--- src/rtl/booth_arb_pkg.sv ---
// Shared types and widths for the Booth multiplier arbiter.
// The state encoding and operand/product widths are common to the top and its testbench.
package booth_arb_pkg;

  typedef enum logic [2:0] {
    IDLE,
    LOAD_M,
    LOAD_Q,
    BUSY,
    READ_LO,
    RESP
  } state_t;

  localparam int OPW   = 8;
  localparam int PRODW = 16;

endpackage

--- src/rtl/rr_arbiter.sv ---
// Combinational round-robin picker: grants the first requester above ptr, wrapping modulo NREQ.
// The requester at ptr itself has the lowest priority.
module rr_arbiter #(
  parameter int NREQ = 2
) (
  input  logic [NREQ-1:0]         req,
  input  logic [$clog2(NREQ)-1:0] ptr,
  output logic [NREQ-1:0]         grant,
  output logic [$clog2(NREQ)-1:0] grant_idx,
  output logic                    any_req
);

  localparam int IW = $clog2(NREQ);

  always_comb begin : pick
    logic [IW-1:0] idx;
    logic          found;
    grant     = '0;
    grant_idx = '0;
    any_req   = |req;
    found     = 1'b0;
    idx       = '0;
    for (int off = 1; off <= NREQ; off++) begin
      idx = IW'((int'(ptr) + off) % NREQ);
      if (!found && req[idx]) begin
        found          = 1'b1;
        grant[idx]     = 1'b1;
        grant_idx      = idx;
      end
    end
  end

endmodule

--- src/rtl/booth_arbiter.sv ---
// Round-robin front end sharing one byte-serial Booth multiplier core among NREQ requesters.
// Sequences operand load, waits for the core under a watchdog, and returns {hi,lo} or an error.
module booth_arbiter
  import booth_arb_pkg::*;
#(
  parameter int NREQ    = 2,
  parameter int TIMEOUT = 32
) (
  input  logic                clk,
  input  logic                rst_n,
  input  logic [NREQ-1:0]     req_valid,
  output logic [NREQ-1:0]     req_ready,
  input  logic [NREQ*OPW-1:0] req_a,
  input  logic [NREQ*OPW-1:0] req_b,
  output logic [NREQ-1:0]     rsp_valid,
  input  logic [NREQ-1:0]     rsp_ready,
  output logic [PRODW-1:0]    rsp_product,
  output logic                rsp_err,
  output logic                mul_enable,
  output logic [OPW-1:0]      mul_inbus,
  input  logic                mul_done,
  input  logic [OPW-1:0]      mul_outbus
);

  localparam int IW  = $clog2(NREQ);
  localparam int WDW = (TIMEOUT > 1) ? $clog2(TIMEOUT) : 1;

  state_t            state_reg, state_next;
  logic [IW-1:0]     ptr_reg, g_reg;
  logic [OPW-1:0]    a_reg, b_reg, hi_reg;
  logic [WDW-1:0]    wd_reg;
  logic [PRODW-1:0]  product_reg;
  logic              err_reg;

  logic [NREQ-1:0]   grant;
  logic [IW-1:0]     grant_idx;
  logic              any_req;
  logic              wd_expired;

  logic [OPW-1:0]    a_lane [NREQ];
  logic [OPW-1:0]    b_lane [NREQ];

  for (genvar gi = 0; gi < NREQ; gi++) begin : g_lane
    assign a_lane[gi]    = req_a[gi*OPW +: OPW];
    assign b_lane[gi]    = req_b[gi*OPW +: OPW];
    assign rsp_valid[gi] = (state_reg == RESP) && (g_reg == IW'(gi));
  end

  rr_arbiter #(.NREQ(NREQ)) u_rr (
    .req       (req_valid),
    .ptr       (ptr_reg),
    .grant     (grant),
    .grant_idx (grant_idx),
    .any_req   (any_req)
  );

  assign wd_expired  = (wd_reg == WDW'(TIMEOUT - 1));
  assign rsp_product = product_reg;
  assign rsp_err     = err_reg;

  always_ff @(posedge clk or negedge rst_n) begin
    if (!rst_n) state_reg <= IDLE;
    else        state_reg <= state_next;
  end

  // req_ready is gated by rst_n so no acceptance can be signalled while held in reset.
  always_comb begin
    state_next = state_reg;
    req_ready  = '0;
    mul_enable = 1'b0;
    mul_inbus  = '0;
    case (state_reg)
      IDLE: begin
        if (any_req && rst_n) begin
          req_ready  = grant;
          state_next = LOAD_M;
        end
      end
      LOAD_M: begin
        mul_enable = 1'b1;
        mul_inbus  = a_reg;
        state_next = LOAD_Q;
      end
      LOAD_Q: begin
        mul_inbus  = b_reg;
        state_next = BUSY;
      end
      BUSY: begin
        if (mul_done)        state_next = READ_LO;
        else if (wd_expired) state_next = RESP;
      end
      READ_LO: state_next = RESP;
      RESP: begin
        if (rsp_ready[g_reg]) state_next = IDLE;
      end
      default: state_next = IDLE;
    endcase
  end

  always_ff @(posedge clk or negedge rst_n) begin
    if (!rst_n) begin
      ptr_reg     <= IW'(NREQ - 1);
      g_reg       <= '0;
      a_reg       <= '0;
      b_reg       <= '0;
      hi_reg      <= '0;
      wd_reg      <= '0;
      product_reg <= '0;
      err_reg     <= 1'b0;
    end else begin
      case (state_reg)
        IDLE: begin
          if (any_req) begin
            a_reg <= a_lane[grant_idx];
            b_reg <= b_lane[grant_idx];
            g_reg <= grant_idx;
          end
        end
        LOAD_Q: wd_reg <= '0;
        BUSY: begin
          wd_reg <= wd_reg + 1'b1;
          // A done in the expiry cycle still wins: the core result is taken.
          if (mul_done) begin
            hi_reg <= mul_outbus;
          end else if (wd_expired) begin
            product_reg <= '0;
            err_reg     <= 1'b1;
          end
        end
        READ_LO: begin
          product_reg <= {hi_reg, mul_outbus};
          err_reg     <= 1'b0;
        end
        RESP: begin
          if (rsp_ready[g_reg]) ptr_reg <= g_reg;
        end
        default: ;
      endcase
    end
  end

endmodule

--- config.mk ---
export PLATFORM = ihp-sg13g2
export DESIGN_NAME = booth_arbiter
export DESIGN_NICKNAME = d
export VERILOG_FILES = /design/src/rtl/booth_arb_pkg.sv /design/src/rtl/rr_arbiter.sv /design/src/rtl/booth_arbiter.sv
export SDC_FILE = /design/constraint.sdc
export NUM_CORES = 1
export LEC_CHECK = 0
export ABC_CLOCK_PERIOD_IN_PS = 2530
export BUFFER_PORTS_ARGS = -buffer_cell sg13g2_buf_2
export CAP_MARGIN = 20
export CORE_UTILIZATION = 55
export CTS_BUF_LIST = sg13g2_buf_16
export CTS_CLUSTER_DIAMETER = 50
export DETAILED_ROUTE_END_ITERATION = 12
export PLACE_DENSITY = 0.89
export SYNTH_ARGS = -nofsm -noshare
export SYNTH_HDL_FRONTEND = slang
export SYNTH_SLANG_ARGS = --single-unit
--- constraint.sdc ---
create_clock -name clk -period 2.53 [get_ports clk]
set_input_delay 0.3795 -clock clk [delete_from_list [all_inputs] [get_ports clk]]
set_output_delay 0.3795 -clock clk [all_outputs]
set_load 0.005 [all_outputs]
--- ihp-sg13g2_excerpts/config.mk ---
# Excerpt of ihp-sg13g2/config.mk
# A value set with ?= is a default, which the design's own settings replace.
export DONT_USE_CELLS += \
sg13g2_lgcp_1 \
sg13g2_sighold \
sg13g2_slgcp_1 \
sg13g2_dfrbp_2
export IO_PLACER_V ?= Metal2
export IO_PLACER_H ?= Metal3
export MIN_ROUTING_LAYER    ?= Metal2
export MAX_ROUTING_LAYER    ?= Metal5
--- ihp-sg13g2_excerpts/tech.lef ---
# Excerpt of ihp-sg13g2/lef/sg13g2_tech.lef
LAYER Metal2
  TYPE ROUTING ;
  DIRECTION VERTICAL ;
  PITCH 0.48 ;
  WIDTH 0.20 ;
END Metal2
LAYER Metal3
  TYPE ROUTING ;
  DIRECTION HORIZONTAL ;
  PITCH 0.42 ;
  WIDTH 0.20 ;
END Metal3
LAYER Metal4
  TYPE ROUTING ;
  DIRECTION VERTICAL ;
  PITCH 0.48 ;
  WIDTH 0.20 ;
END Metal4
LAYER Metal5
  TYPE ROUTING ;
  DIRECTION HORIZONTAL ;
  PITCH 0.42 ;
  WIDTH 0.20 ;
END Metal5
# Excerpt of ihp-sg13g2/lef/sg13g2_stdcell.lef
SITE CoreSite
  CLASS CORE ;
  SIZE 0.48 BY 3.78 ;
END CoreSite
--- ihp-sg13g2_excerpts/setRC.tcl ---
# Excerpt of ihp-sg13g2/setRC.tcl
# Resistance in kohm and capacitance in pF, per um of wire. Final timing uses extracted values instead.
set_layer_rc -layer Metal2 -resistance 2.53519E-03 -capacitance 1.69121E-04
set_layer_rc -layer Metal3 -resistance 1.54329E-03 -capacitance 1.82832E-04
set_layer_rc -layer Metal4 -resistance 6.31424E-04 -capacitance 1.66454E-04
set_layer_rc -layer Metal5 -resistance 6.84051E-04 -capacitance 8.57431E-05
set_wire_rc -signal -resistance 2.07259E-03 -capacitance 1.73072E-04
set_wire_rc -clock -resistance 2.48603E-03 -capacitance 1.44812E-04
--- ihp-sg13g2_excerpts/cells.lib ---
/* An excerpt, not the whole library; the values are those that the flow read. It holds, for a
   selection of cell families, the type with the most total area after synthesis (run 1). It also
   covers part of the worst setup path after synthesis (run 1). Delay tables are given for some arcs
   of that path, cut to the rows and columns near its slews and loads. Other cells, attributes and
   tables are omitted. */
/* ihp-sg13g2/lib/sg13g2_stdcell_typ_1p20V_25C.lib */
library (sg13g2_stdcell_typ_1p20V_25C) {
  delay_model : table_lookup;
  capacitive_load_unit (1,pf);
  leakage_power_unit : "1pW";
  time_unit : "1ns";
  voltage_unit : "1V";
  nom_temperature : 25;
  nom_voltage : 1.2;
  operating_conditions (sg13g2_stdcell_typ_1p20V_25C) {
    process : 1;
    temperature : 25;
    voltage : 1.2;
  }
  lu_table_template (TIMING_DELAY_7x7ds1) {
    variable_1 : input_net_transition;
    variable_2 : total_output_net_capacitance;
  }
  cell (sg13g2_buf_2) {
    area : 9.072;
    pin (X) {
      direction : "output";
      function : "A";
      timing () {
        related_pin : "A";
        timing_sense : positive_unate;
        timing_type : combinational;
        cell_rise (TIMING_DELAY_7x7ds1) {
          index_1 ("0.0186, 0.0966, 0.174");
          index_2 ("0.001, 0.0468, 0.078");
          values ( \
            "0.0560683, 0.126202, 0.169967", \
            "0.0935084, 0.164723, 0.20844", \
            "0.117733, 0.190429, 0.234213" \
          );
        }
      }
    }
    pin (A) {
      direction : "input";
      capacitance : 0.00261926;
    }
  }
  cell (sg13g2_dfrbpq_1) {
    area : 48.9888;
    cell_leakage_power : 510.516;
    pin (Q) {
      direction : "output";
      function : "IQ";
    }
    pin (CLK) {
      direction : "input";
      capacitance : 0.00276968;
    }
    pin (D) {
      direction : "input";
      capacitance : 0.00141962;
    }
    pin (RESET_B) {
      direction : "input";
      capacitance : 0.00508666;
    }
    ff (IQ,IQN) {
      clear : "RESET_B'";
      clocked_on : "CLK";
      next_state : "D";
    }
  }
  cell (sg13g2_inv_1) {
    area : 5.4432;
    pin (Y) {
      direction : "output";
      function : "!(A)";
      timing () {
        related_pin : "A";
        timing_sense : negative_unate;
        timing_type : combinational;
        cell_fall (TIMING_DELAY_7x7ds1) {
          index_1 ("0.0186, 0.0966");
          index_2 ("0.001, 0.0234");
          values ( \
            "0.0198838, 0.0721482", \
            "0.0396842, 0.11785" \
          );
        }
      }
    }
    pin (A) {
      direction : "input";
      capacitance : 0.00286745;
    }
  }
  cell (sg13g2_mux2_1) {
    area : 18.144;
    cell_leakage_power : 246.339;
    pin (X) {
      direction : "output";
      function : "(!S*A0)+(S*A1)";
    }
    pin (A0) {
      direction : "input";
      capacitance : 0.00278055;
    }
    pin (A1) {
      direction : "input";
      capacitance : 0.00288461;
    }
    pin (S) {
      direction : "input";
      capacitance : 0.00505031;
    }
  }
  cell (sg13g2_nand2_1) {
    area : 7.2576;
    cell_leakage_power : 81.2456;
    pin (Y) {
      direction : "output";
      function : "!(A*B)";
    }
    pin (A) {
      direction : "input";
      capacitance : 0.00288593;
    }
    pin (B) {
      direction : "input";
      capacitance : 0.00297812;
    }
  }
  cell (sg13g2_nor3_1) {
    area : 9.072;
    pin (Y) {
      direction : "output";
      function : "!(A+B+C)";
      timing () {
        related_pin : "C";
        timing_sense : negative_unate;
        timing_type : combinational;
        cell_fall (TIMING_DELAY_7x7ds1) {
          index_1 ("0.0966, 0.174");
          index_2 ("0.001, 0.0234, 0.039");
          values ( \
            "0.0474234, 0.119443, 0.155677", \
            "0.0598103, 0.153787, 0.196343" \
          );
        }
      }
    }
    pin (A) {
      direction : "input";
      capacitance : 0.00301098;
    }
    pin (B) {
      direction : "input";
      capacitance : 0.00302226;
    }
    pin (C) {
      direction : "input";
      capacitance : 0.00289876;
    }
  }
  cell (sg13g2_o21ai_1) {
    area : 9.072;
    cell_leakage_power : 126.64;
    pin (Y) {
      direction : "output";
      function : "!((A1+A2)*B1)";
      timing () {
        related_pin : "A2";
        timing_sense : negative_unate;
        timing_type : combinational;
        cell_rise (TIMING_DELAY_7x7ds1) {
          index_1 ("0.0186, 0.0966, 0.174");
          index_2 ("0.001, 0.0234");
          values ( \
            "0.0584838, 0.216364", \
            "0.0878974, 0.251992", \
            "0.108542, 0.286795" \
          );
        }
      }
    }
    pin (A1) {
      direction : "input";
      capacitance : 0.00337155;
    }
    pin (A2) {
      direction : "input";
      capacitance : 0.0033406;
    }
    pin (B1) {
      direction : "input";
      capacitance : 0.00320963;
    }
  }
}
---- Word-level counts from Yosys, hierarchy flattened ----
Index checks and enable logic that the tools add are counted.
word-level totals
  register bits ........................... 51
  word-level logic and storage cells ...... 85
cells by class
  add/sub/neg operators ................... 3
  $lt $le $gt $ge ......................... 6
  equal/unequal tests ..................... 11
  mux-type cells .......................... 37
  bitwise gates (word level) .............. 3
  reduce and logical (&&, ||, !) cells .... 16
operators by type and width
  kind                                                                  number
  8-bit 2-to-1 mux                                                      6
  16-bit 2-to-1 mux                                                     2
  16-bit case mux with 2 select lines                                   1
  3-bit case mux with 6 select lines                                    1
  8-bit case mux with 2 select lines                                    1
  1-bit 2-to-1 mux                                                      14
  3-bit 2-to-1 mux                                                      4
  5-bit case mux with 2 select lines                                    1
  2-bit 2-to-1 mux                                                      4
  3-bit by 2-bit == test with 1-bit output, second input constant       2
  3-bit == test, second input constant                                  2
  1-bit logical AND                                                     6
  1-bit by 2-bit < comparator with 1-bit output, second input constant  3
  2-bit != test, second input constant                                  3
  2-bit AND reduction                                                   3
  3-bit AND reduction                                                   2
  5-bit by 1-bit adder with 5-bit output, second input constant         1
  5-bit == test, second input constant                                  1
  2-bit nonzero test                                                    2
  3-bit by 1-bit == test with 1-bit output, second input constant       1
  3-bit zero test                                                       1
  3-bit != test, second input constant                                  1
  1-bit adder, second input constant                                    2
  1-bit demux with 1-bit select                                         2
  9 further kinds                                                       10

---- Longest topological paths before layout ----
Gate-level depths: netlist (run 1).
  depth after elaboration ................. 11
  gate-level depth with buffers ........... 7
  gate-level depth less buffers ........... 4

---- Hierarchy ----
Synthesis (run 1) repeated with hierarchy kept, for this count alone.
unflattened totals
  cells, all modules ...................... 260
  area total of the unflattened synthesis .. 4580.9 um^2
by module, submodules not included
  module         instances  cells each  area an instance (um^2)
  booth_arbiter  1          254         4532.0
  rr_arbiter     1          6           49.0

---- Least setup slack after synthesis (run 1) ----
OpenSTA, ideal clock, no wires.
  path type ............................... input-to-output
  start point ............................. input port req_valid[0]
  end point ............................... output port req_ready[1]
  arrival time ............................ 0.849 ns
  required time ........................... 2.151 ns
  path slack .............................. 1.302 ns
  stages on the path ...................... 5
  path buffers ............................ 2
  cells stage by stage .................... inv_1 > o21ai_1 > buf_2 > buf_2 > nor3_1
on the way
  word-level cells in the longest chain between the ends .. 8
  elaborated cells between the ends (all ways) .. 14
RTL lines
  element                                              RTL line             RTL
  start: declaration                                   booth_arbiter.sv:11  input logic [NREQ-1:0] req_valid,
  1-bit 2-to-1 mux (not written as such) (2 in a row)  rr_arbiter.sv:25     if (!found && req[idx]) begin
  1-bit 2-to-1 mux                                     rr_arbiter.sv:25
  1-bit zero test                                      rr_arbiter.sv:25
  1-bit logical AND                                    rr_arbiter.sv:25
  2-bit 2-to-1 mux                                     rr_arbiter.sv:25
  2-bit 2-to-1 mux (*)                                 booth_arbiter.sv:74  if (any_req && rst_n) begin
  2-bit 2-to-1 mux (*)                                 booth_arbiter.sv:72  case (state_reg)
  end: declaration                                     booth_arbiter.sv:12  output logic [NREQ-1:0] req_ready,
Mark *: on every way between the ends. The rest lies on a longest branch, timed or not. The select of a mux whose other input is x is not followed.

---- Final worst setup path (run 1) ----
  start point ............................. input port req_valid[0]
  end point ............................... register a_reg[4]
on the way
  word-level cells in the longest chain between the ends .. 10
  elaborated cells between the ends (all ways) .. 15
RTL lines
  element                                              RTL line              RTL
  1-bit 2-to-1 mux (not written as such) (2 in a row)  rr_arbiter.sv:25
  1-bit 2-to-1 mux                                     rr_arbiter.sv:25
  1-bit zero test                                      rr_arbiter.sv:25
  1-bit logical AND                                    rr_arbiter.sv:25
  1-bit 2-to-1 mux                                     rr_arbiter.sv:25
  1-bit NOT with 2-bit output (not written as such)    booth_arbiter.sv:114  a_reg <= a_lane[grant_idx];
  8-bit 2-to-1 mux (not written as such) (3 in a row)  booth_arbiter.sv:114
  end signal: assignment                               booth_arbiter.sv:114
  end: declaration                                     booth_arbiter.sv:30   logic [OPW-1:0] a_reg, b_reg, hi_reg;
Parallel ways exist; a longest one is shown, timed or not. The select of a mux whose other input is x is not followed.
A chain may end at the register's enable or synchronous reset.

---- Cells and area after synthesis (run 1), for the excerpt's cell types ----
instances and area
  library cell      number  total area (um^2)
  dfrbpq_1          51      2498.4
  mux2_1            40      725.8
  o21ai_1           25      226.8
  nand2_1           23      166.9
  inv_1             22      119.8
  buf_2             5       45.4
  nor3_1            5       45.4
  other types (21)  69      754.3
  all cells         240     4582.7

---- Slew, load and delay along the worst setup path after synthesis (run 1) ----
OpenSTA, ideal clock, no wires.
start of the path
  path type ............................... input-to-output
  input arrival ........................... 0.3795 ns
arc by arc
  library cell  pins     transitions   slew at the input (ns)  output load (pF)  arc delay (ns)
  inv_1         A to Y   rise to fall  0.0000                  0.0062            0.0258
  o21ai_1       A2 to Y  fall to rise  0.0219                  0.0027            0.0714
  buf_2         A to X   rise to rise  0.0653                  0.0434            0.1441
  buf_2         A to X   rise to rise  0.0979                  0.0473            0.1658
  nor3_1        C to Y   rise to fall  0.1055                  0.0050            0.0622
end of the path
  arrival time ............................ 0.8488 ns
  required time ........................... 2.1505 ns
  path slack .............................. 1.3017 ns

==> reports/qor.yml, run 1 <==
status: "finished, final reports clean"
antenna-diode-count: 0
firstDrtPassIters: 4
slowest_stage: "o21ai_1"
clk_pin_slew_ns: 0.02
num_tap_cells: 0
finalWorstSetupSlack_ns: 0.9559
globalRouteOverflowTotal: 0
grt_antenna_before_repair: 0
grt_pass1_vias: 2061
drive_above_1_share_pct: 27.30
slew_headroom_pct: 83.97
layoutNonFillerInstCount: 337
crit_chain: "buf_2 -> inv_1 -> o21ai_1 -> buf_1 -> buf_1 -> mux2_1 -> mux2_1"
ant_nets: 0
cts.path.max_buffers: 2
synth_warnings: 1
hold_start: "hi_reg[1]"
cp_max_fo: 8
layout_common_cells: "76 x buf_2, 51 x dfrbpq_1, 40 x mux2_1"
syn_to_final_growth_pct: 23.08
syn_inst: 240
synth_top_cell_by_area: "dfrbpq_1"
routed_wl_um: 8559
ios: 77
gp_congestion: 0.5793
syn-num-nets: 287
grt_max_degree: 9
power_density_nw_per_um2: 591.3
portBuffers: 76
cts_setup_buffers: 0
min_path_type: "register to register"
remaining_drc_errors: 0
period_share_pct: 62.22
worst_pin_slew_ns: 0.4020
drt_iter0_markers: 162
fin_nets: 381
clock_latency_ns: 0.16
crit_path_end_kind: "register"
pre_cts_ws_ns: 0.8035
clock_sinks: 51
max-cap-violations: 0
post_drt_wl_per_cell_um: 25.40
cpPeakStageDelay_ns: 0.33
synth_seq_cells: 51
synth_area_um2: 4583
startpoint: "req_valid[0]"
die_area_um2: 15950
drv_fanout: 0
vias: 2001
ys_top_cells_by_area: "dfrbpq_1 55%, mux2_1 16%, o21ai_1 4.9%"
ys_types: 28
period_needed_ns: 1.574
finalHoldViolCount: 0
cp_data_required_time_ns: 2.57
grt_setup_unrepaired: "no"
numCtsBuffers: 9
rows: 23
cts_hold_repair.buffers: 0
place_inst: 323
synth_top_area_share_pct: 54.52
grt_pass1_wl_um: 13210
die_w_um: 126.3
power.total_uw: 3336
viasPerCell: 5.938
synth-seq-area-share_pct: 54.52
die_h_um: 126.3
worstSetupStartpointType: "input port"
fp.coreArea_um2: 7887
cts_tree: "done"
cts_resized: 0
fmaxAchievable_mhz: 635.3
critical_path_class: "input port to register"
crit_arrival_ns: 1.62
peakVddDrop_mv: 5.101
hpwl_um: 6766
r2r-start: "ptr_reg"
largest_reg_flops: 16
finClkSkew_ns: 0.002604
setup_viol: 0
maxSlewViolCount: 0
start_util_pct: 58.11
fin_setup_tns_ns: 0
power.leakage_uw: 0.1868
root_buffer: "buf_16"
htree_num_levels: 3
final_common_cell: "buf_2"
grt_util_all_layers_pct: 7.620
syn_avg_cell_area_um2: 19.10
[final timing paths]
path,end,slack (ns),depth (start not counted)
max in group asynchronous,b_reg[0],1.48,4
min,rsp_product[9],0.28,2
max,a_reg[4],0.96,7
min in group asynchronous,rsp_product[12],0.45,1
max reg2reg,a_reg[4],1.07,5
min reg2reg,rsp_product[9],0.28,2
[worst max-delay path, delay by kind of cell]
family | cells | cell delay (ns)
compound gates | 1 | 0.33
mux | 2 | 0.34
buf+inv | 4 | 0.57
[cell type report]
type	instances	area [µm²]
clock buffer	9	408.2
multi-input combinational	153	1745
clock inverter	5	27.22
sequential	51	2498
fill	337	2246
timing repair buffer	96	834.6
inverter	23	127.0
[synth_stat cells, drive strengths merged]
| library cell | n |
|---|---|
| dfrbpq | 51 |
| mux2 | 40 |
| o21ai | 25 |
| inv | 23 |
| nand2 | 23 |
| nor2 | 15 |
| buf | 13 |
| a22oi | 12 |
| nand2b | 8 |
| and2 | 6 |
| nor3 | 6 |
| a21oi | 4 |
| nor2b | 4 |
| nand3 | 3 |
| a21o | 2 |
| nor4 | 2 |
| and4 | 1 |
| nand3b | 1 |
| or2 | 1 |
[logic make-up after synthesis]
logic type | count (synthesis) | share of synthesized area, %
flip-flops | 51 | 54.52
buffers and inverters | 36 | 7.404
AND/OR/NAND/NOR | 70 | 13.11
multiplexers | 40 | 15.84
AO/OA/AOI/OAI | 43 | 9.136
[report_power, final]
| group | total, µW | internal, µW | switching, µW |
|---|---|---|---|
| Combinational | 829 | 442 | 386 |
| Clock | 752 | 522 | 230 |
| Sequential | 1750 | 1610 | 149 |
| Total | 3340 | 2570 | 765 |
[stage by stage]
step | area (µm²) | utilization [%] | hold WS (ns)
2_1_floorplan | 4583 | - | 0.2619
3_3_place_gp | 5206 | 66.00 | 0.2658
3_5_place_dp | 5206 | 66.00 | 0.2701
4_1_cts | 5641 | 71.52 | 0.2753
5_1_grt | 5641 | 71.52 | 0.2977
6_report | 5641 | 71.52 | 0.2784
[metal layers]
metal | wire length [µm] | up-vias | global-route usage (%)
Metal5 | 0 | - | 0
Metal4 | 189 | 0 | 0
Metal3 | 4039 | 40 | 12.66
Metal2 | 4330 | 920 | 18.50
Metal1 | - | 1041 | -
Note: power is estimated with default switching activity, not from simulation.
==> run 2, diff against run 1 <==
--- a/config.mk
+++ b/config.mk
@@ -5,14 +5,15 @@
 export SDC_FILE = /design/constraint.sdc
 export NUM_CORES = 1
 export LEC_CHECK = 0
-export ABC_CLOCK_PERIOD_IN_PS = 2530
+export ABC_AREA = 1
+export ABC_CLOCK_PERIOD_IN_PS = 1700
 export BUFFER_PORTS_ARGS = -buffer_cell sg13g2_buf_2
 export CAP_MARGIN = 20
-export CORE_UTILIZATION = 55
+export CORE_UTILIZATION = 52
 export CTS_BUF_LIST = sg13g2_buf_16
 export CTS_CLUSTER_DIAMETER = 50
 export DETAILED_ROUTE_END_ITERATION = 12
-export PLACE_DENSITY = 0.89
+export PLACE_DENSITY = 0.85
 export SYNTH_ARGS = -nofsm -noshare
 export SYNTH_HDL_FRONTEND = slang
 export SYNTH_SLANG_ARGS = --single-unit
==> constraint.sdc (replaced) <==
create_clock -name clk -period 1.7 [get_ports clk]
set_input_delay 0.255 -clock clk [delete_from_list [all_inputs] [get_ports clk]]
set_output_delay 0.255 -clock clk [all_outputs]
set_load 0.005 [all_outputs]
==> reports/qor.yml, run 2 <==
status: "finished, final reports clean"
ios: 77  # unchanged
synth_mux_area_share_pct: 3.248  # -13 points
r2r_end: "a_reg[4]"
hold_start: "mul_outbus[3]"
num_tap_cells: 0  # unchanged
viasPerCell: 5.657  # -4.7%
layoutNonFillerInstCount: 391  # +16%
slowest_stage: "dfrbpq_1"
worstSetupStartpointType: "register"
power_density_nw_per_um2: 859.3  # +45%
synth-compound-area-share_pct: 13.56  # +4.4 points
crit_chain: "inv_2 -> nor2_2 -> inv_1 -> nor2_2 -> buf_1 -> nand2_1 -> o21ai_1 -> buf_2"
finClkSkew_ns: 0.002300  # -0.0003042 ns
cts_tree: "done"
drv_fanout: 0  # unchanged
cp_max_fo: 8  # unchanged
start_util_pct: 53.45  # -4.7 points
min_path_cells: 3  # +1
slew_headroom_pct: 91.50  # +7.5 points
finalHoldViolCount: 0  # unchanged
clk_pin_slew_ns: 0.02  # about the same
die_h_um: 127.7  # +1.1%
grt_max_degree: 9  # unchanged
power.leakage_uw: 0.2098  # +12%
yosys.area_share.simple_pct: 22.01  # +8.9 points
vias: 2212  # +11%
grt_util_all_layers_pct: 7.991  # +0.37 points
htree_num_levels: 3  # unchanged
clock_latency_ns: 0.16  # about the same
final_util_pct: 67.97  # -3.6 points
cts_hold_repair.buffers: 0  # unchanged
fmaxAchievable_mhz: 704.1
r2r-start: "state_reg[0]"
root_buffer: "buf_16"
die_area_um2: 16310  # +2.3%
numCtsBuffers: 9  # unchanged
crit_arrival_ns: 1.17  # -0.45 ns
syn_avg_cell_area_um2: 15.79  # -17%
synth_top_area_share_pct: 55.91  # +1.4 points
portBuffers: 76  # unchanged
layout_common_cells: "76 x buf_2, 73 x nand2_1, 61 x o21ai_1"
cts_setup_buffers: 0  # unchanged
crit_top_cell: "nor2_2"
fin_setup_tns_ns: 0  # unchanged
largest_reg_flops: 16  # unchanged
fin_nets: 435  # +14%
die_w_um: 127.7  # +1.1%
crit_path_end_kind: "primary output"
hpwl_um: 7249  # +7.1%
yosysMostFrequentCell: "nand2_1"
hold_path_end: "rsp_product[3]"
cp_data_required_time_ns: 1.44  # -1.13 ns
final_common_cell: "buf_2"
clock_sinks: 51  # unchanged
synth_area_um2: 4469  # -2.5%
min_path_type: "input port to register"
synthFlopType: "dfrbpq_1"
critical_path_class: "register to primary output"
place_inst: 377  # +17%
ff2ff_path_depth: 7  # +2
fp.coreArea_um2: 8361  # +6.0%
firstDrtPassIters: 4  # unchanged
gp_congestion: 0.5664  # -2.2%
worst_pin_slew_ns: 0.2131  # -0.1889 ns
grt_pass1_vias: 2311  # +12%
maxSlewViolCount: 0  # unchanged
syn-num-nets: 330  # +15%
synth_top_cell_by_area: "dfrbpq_1"
grt_antenna_before_repair: 0  # unchanged
synth_warnings: 1  # unchanged
syn_inst: 283  # +18%
period_share_pct: 83.55
drive_above_1_share_pct: 25.32  # -2.0 points
reg2reg_slack_ns: 0.38  # -0.69 ns
antenna-diode-count: 0  # unchanged
grt_pass1_wl_um: 14380  # +8.8%
grt_setup_unrepaired: "no"
peakVddDrop_mv: 12.08  # +140%
cts_resized: 0  # unchanged
setup_viol: 0  # unchanged
max-cap-violations: 0  # unchanged
routed_wl_um: 9094  # +6.3%
path_delay_family: "buffers and inverters"
cpPeakStageDelay_ns: 0.21  # -0.12 ns
startpoint: "state_reg[1]"
rows: 24  # +4.3%
cts.path.max_buffers: 2  # unchanged
crit_buf_inv: 4  # unchanged
synth-seq-area-share_pct: 55.91  # +1.4 points
ys_top_cells_by_area: "dfrbpq_1 56%, o21ai_1 12%, nand2_1 12%"
ys_types: 23  # -18%
drt_iter0_markers: 150  # -7.4%
period_needed_ns: 1.420
synth_xor_area_share_pct: 0  # unchanged
globalRouteOverflowTotal: 0  # unchanged
remaining_drc_errors: 0  # unchanged
post_drt_wl_per_cell_um: 23.26  # -8.4%
synth_commonest_cells: "73 x nand2_1, 61 x o21ai_1, 51 x dfrbpq_1"
synth_comb_area_leader: "simple AND/OR/NAND/NOR gates"
ant_nets: 0  # unchanged
syn_to_final_growth_pct: 27.16
synth_seq_cells: 51  # unchanged
[run 2: cell types whose count changed in the layout (fill, tap and decap cells not counted), sizes merged, moves of 5 or more]
| cell | change |
|---|---|
| o21ai | +36 |
| a22oi | -11 |
| nor2 | +19 |
| and2 | -5 |
| mux2 | -32 |
| nand2 | +54 |
| buf | +6 |
| nand2b | -5 |
[run 2: worst max path at each step]
stage                   end  cells after the start
3_3_place_gp       a_reg[5]                      7
5_1_grt        mul_inbus[5]                      6
2_1_floorplan  req_ready[0]                      7
6_report       mul_inbus[6]                      8
3_5_place_dp       a_reg[4]                      7
4_1_cts        mul_inbus[6]                      6
[run 2: logic make-up (layout without fill, tap and decap cells)]
family,count (synthesis),after routing
flops,51,51
buf+inv,32,140
compound gates,66,66
mux,8,8
simple gates,126,126
[run 2: cell type report]
| class | count | area (µm²) |
|---|---|---|
| repair buffers | 102 | 878.2 |
| flip-flops and latches | 51 | 2498 |
| clock inverters | 5 | 27.22 |
| clock buffers | 9 | 408.2 |
| multi-input cells | 200 | 1735 |
| fillers | 399 | 2678 |
| inverters | 24 | 136.1 |
[run 2: worst register-to-register path, stage by stage, from the launching register on]
cell	delay, ns
dfrbpq_1	0.25
nor2_2	0.11
nand2b_2	0.11
nor2_2	0.11
buf_1	0.17
buf_1	0.22
o21ai_1	0.11
o21ai_1	0.11
[run 2: per-stage QoR]
stage	worst slack (ns)	cell area [µm²]	hold WS [ns]	power (µW)
after floorplan	0.5946	4469	0.2696	3277
after global placement	0.4978	5247	0.2738	3710
after detailed placement	0.4181	5247	0.2771	3760
after CTS	0.2808	5683	0.2635	4912
after global routing	0.1931	5683	0.2715	5141
final	0.2797	5683	0.2757	4883
[run 2: routing by layer]
| metal | track usage, % | wire (µm) |
|---|---|---|
| Metal2 | 20.52 | 4776 |
| Metal3 | 12.27 | 4122 |
| Metal4 | 0.1767 | 187 |
| Metal5 | 0 | 7 |
[run 2: report_power, final]
| group | total [µW] | internal, µW | switching, µW |
|---|---|---|---|
| registers | 2580 | 2380 | 201 |
| logic | 1180 | 508 | 670 |
| clock network | 1120 | 778 | 346 |
| total | 4880 | 3670 | 1220 |
==> run 3, diff against run 2 <==
--- a/config.mk
+++ b/config.mk
@@ -5,15 +5,15 @@
 export SDC_FILE = /design/constraint.sdc
 export NUM_CORES = 1
 export LEC_CHECK = 0
-export ABC_AREA = 1
-export ABC_CLOCK_PERIOD_IN_PS = 1700
+export ABC_AREA = 0
+export ABC_CLOCK_PERIOD_IN_PS = 1100
 export BUFFER_PORTS_ARGS = -buffer_cell sg13g2_buf_2
 export CAP_MARGIN = 20
-export CORE_UTILIZATION = 52
+export CORE_UTILIZATION = 48
 export CTS_BUF_LIST = sg13g2_buf_16
 export CTS_CLUSTER_DIAMETER = 50
 export DETAILED_ROUTE_END_ITERATION = 12
-export PLACE_DENSITY = 0.85
+export PLACE_DENSITY = 0.82
 export SYNTH_ARGS = -nofsm -noshare
 export SYNTH_HDL_FRONTEND = slang
 export SYNTH_SLANG_ARGS = --single-unit
==> constraint.sdc (replaced) <==
create_clock -name clk -period 1.1 [get_ports clk]
set_input_delay 0.165 -clock clk [delete_from_list [all_inputs] [get_ports clk]]
set_output_delay 0.165 -clock clk [all_outputs]
set_load 0.005 [all_outputs]
==> reports/qor.yml, run 3 (synthesized netlist as in run 1, its figures left out) <==
die_h_um: 132.7  # +3.9%
intPower_uw: 6159  # +68%
routed_wl_um: 8762  # -3.7%
min_path_type: "input port to register"
wl_metal3_um: 4218  # +2.3%
ant_nets: 0  # unchanged
grt_pass1_wl_um: 13730  # -4.5%
syn_to_final_growth_pct: 29.45
grt_antenna_before_repair: 0  # unchanged
vias: 1996  # -9.8%
holdWs_ns: 0.1723  # -0.1035 ns
antenna-diode-count: 0  # unchanged
power_density_nw_per_um2: 1348  # +57%
multi_input_area_um2: 1782  # +2.7%
hold_path_end: "rsp_product[4]"
fmaxAchievable_mhz: 953.1
reg2reg_slack_ns: 0.07  # -0.31 ns
grt_max_degree: 9  # unchanged
status: "finished, final reports clean"
num_tap_cells: 0  # unchanged
grt_pass1_vias: 2158  # -6.6%
portBuffers: 76  # unchanged
crit_arrival_ns: 0.88  # -0.29 ns
ios: 77  # unchanged
finalHoldViolCount: 0  # unchanged
drv_fanout: 0  # unchanged
regArea_um2: 2502  # +0.15%
start_util_pct: 49.77  # -3.7 points
r2r-start: "state_reg[0]"
min_path_cells: 3  # unchanged
final_common_cell: "buf_2"
period_needed_ns: 1.049
cts_hold_repair.buffers: 0  # unchanged
p_clk_share_pct: 21.7  # -1.3 points
p_sw_uw: 1837  # +51%
firstDrtPassIters: 4  # unchanged
post_drt_wl_per_cell_um: 24.75  # +6.4%
remaining_drc_errors: 0  # unchanged
max-cap-violations: 0  # unchanged
fin_setup_tns_ns: 0  # unchanged
globalRouteOverflowTotal: 0  # unchanged
route.metal4.wl_um: 57  # -70%
viasPerCell: 5.638  # -0.33%
die_area_um2: 17610  # +8.0%
period_share_pct: 95.38
gp_congestion: 0.5597  # -1.2%
swShare_pct: 22.97  # -1.9 points
largest_reg_flops: 16  # unchanged
grt_util_all_layers_pct: 6.929  # -1.1 points
setup_viol: 0  # unchanged
hold_start: "mul_outbus[4]"
root_buffer: "buf_16"
cts.path.max_buffers: 2  # unchanged
pre_cts_ws_ns: -0.006212  # -0.4243 ns
cp_data_required_time_ns: 0.94  # -0.50 ns
drt_iter0_markers: 113  # -25%
final_util_pct: 64.43  # -3.5 points
critical_path_class: "register to primary output"
maxSlewViolCount: 0  # unchanged
numCtsBuffers: 9  # unchanged
rows: 25  # +4.2%
combPwrFrac_pct: 28.0  # +3.9 points
fin_nets: 398  # -8.5%
ff2ff_path_depth: 6  # -1
drive_above_1_share_pct: 33.33  # +8.0 points
fp.coreArea_um2: 9208  # +10%
clk_pin_slew_ns: 0.02  # about the same
cp_max_fo: 4  # -4
clock_latency_ns: 0.16  # about the same
finClkSkew_ns: 0.002761  # +0.0004613 ns
crit_path_end_kind: "primary output"
worst_pin_slew_ns: 0.2393  # +0.02622 ns
die_w_um: 132.7  # +3.9%
nFillCells: 438  # +9.8%
grt_setup_unrepaired: "no"
finalWorstSetupSlack_ns: 0.05084  # -0.2289 ns
drt-metal2-wl_um: 4486  # -6.1%
clock_sinks: 51  # unchanged
slew_headroom_pct: 90.46  # -1.0 points
r2r_end: "b_reg[4]"
layout_common_cells: "81 x buf_2, 49 x dfrbpq_1, 40 x mux2_1"
seq_power_share_pct: 50.3  # -2.6 points
cts_tree: "done"
peakVddDrop_mv: 18.18  # +51%
worstSetupStartpointType: "register"
power.leakage_uw: 0.2540  # +21%
htree_num_levels: 3  # unchanged
hpwl_um: 7049  # -2.8%
## run 3: changes by cell type in the layout (fill, tap and decap cells not counted), moves of 5 or more
| cell | delta |
|---|---|
| a22oi_1 | +11 |
| buf_2 | +5 |
| buf_4 | +5 |
| buf_8 | +5 |
| mux2_1 | +32 |
| nand2_1 | -50 |
| nand2b_1 | +5 |
| nor2_1 | -19 |
| o21ai_1 | -36 |
## run 3: repair_timing
item,CTS,global route
gates resized for setup,5,15
pin swaps,0,2
setup buffers,4,2
endpoints found under the setup margin,11,36
## run 3: metrics by stage
stage	std cells	cell area, µm²	power [µW]
floorplan	240	4583	5359
global placement	334	5358	5991
detailed placement	334	5358	6087
CTS	352	5861	7939
global route	354	5933	8366
finish	354	5933	7996
## run 3: layer usage
metal	share of wire, %	vias up	GRT usage [%]
Metal5	0	-	0
Metal4	0.65	0	0
Metal3	48	16	11.77
Metal2	51	903	16.47
Metal1	-	1077	-
## run 3: area by class of cell
type	count	area share, %
flip-flops and latches	51	42.17
clock buffers	9	6.881
inverters	23	2.171
clock inverters	5	0.4587
repair buffers	113	18.29
multi-input cells	153	30.03
## run 3: critical path, cell delays in order (launching register included)
cell and delay, ns:
dfrbpq_2 0.20, nor2b_2 0.13, buf_1 0.09, and2_2 0.12, nor2b_2 0.10, buf_2 0.08
## run 3: worst max path at each step
stage / startpoint / endpoint / slack [ns]
after floorplan: state_reg[2] / rsp_product[10] / 0.11
after global placement: state_reg[0] / mul_inbus[6] / 0.04
after detailed placement: state_reg[0] / mul_inbus[6] / -0.006
after CTS: state_reg[1] / mul_inbus[6] / 0.01
after global routing: state_reg[0] / b_reg[4] / 0.003
final: state_reg[0] / rsp_valid[0] / 0.05
## run 3: power by group through the flow
stage	clock network, µW	logic (µW)	registers, µW
finish	1730	2240	4020
detailed placement	0	2050	4040
floorplan	0	1410	3950
global placement	0	1980	4010
CTS	1760	2150	4020
global route	1820	2450	4090
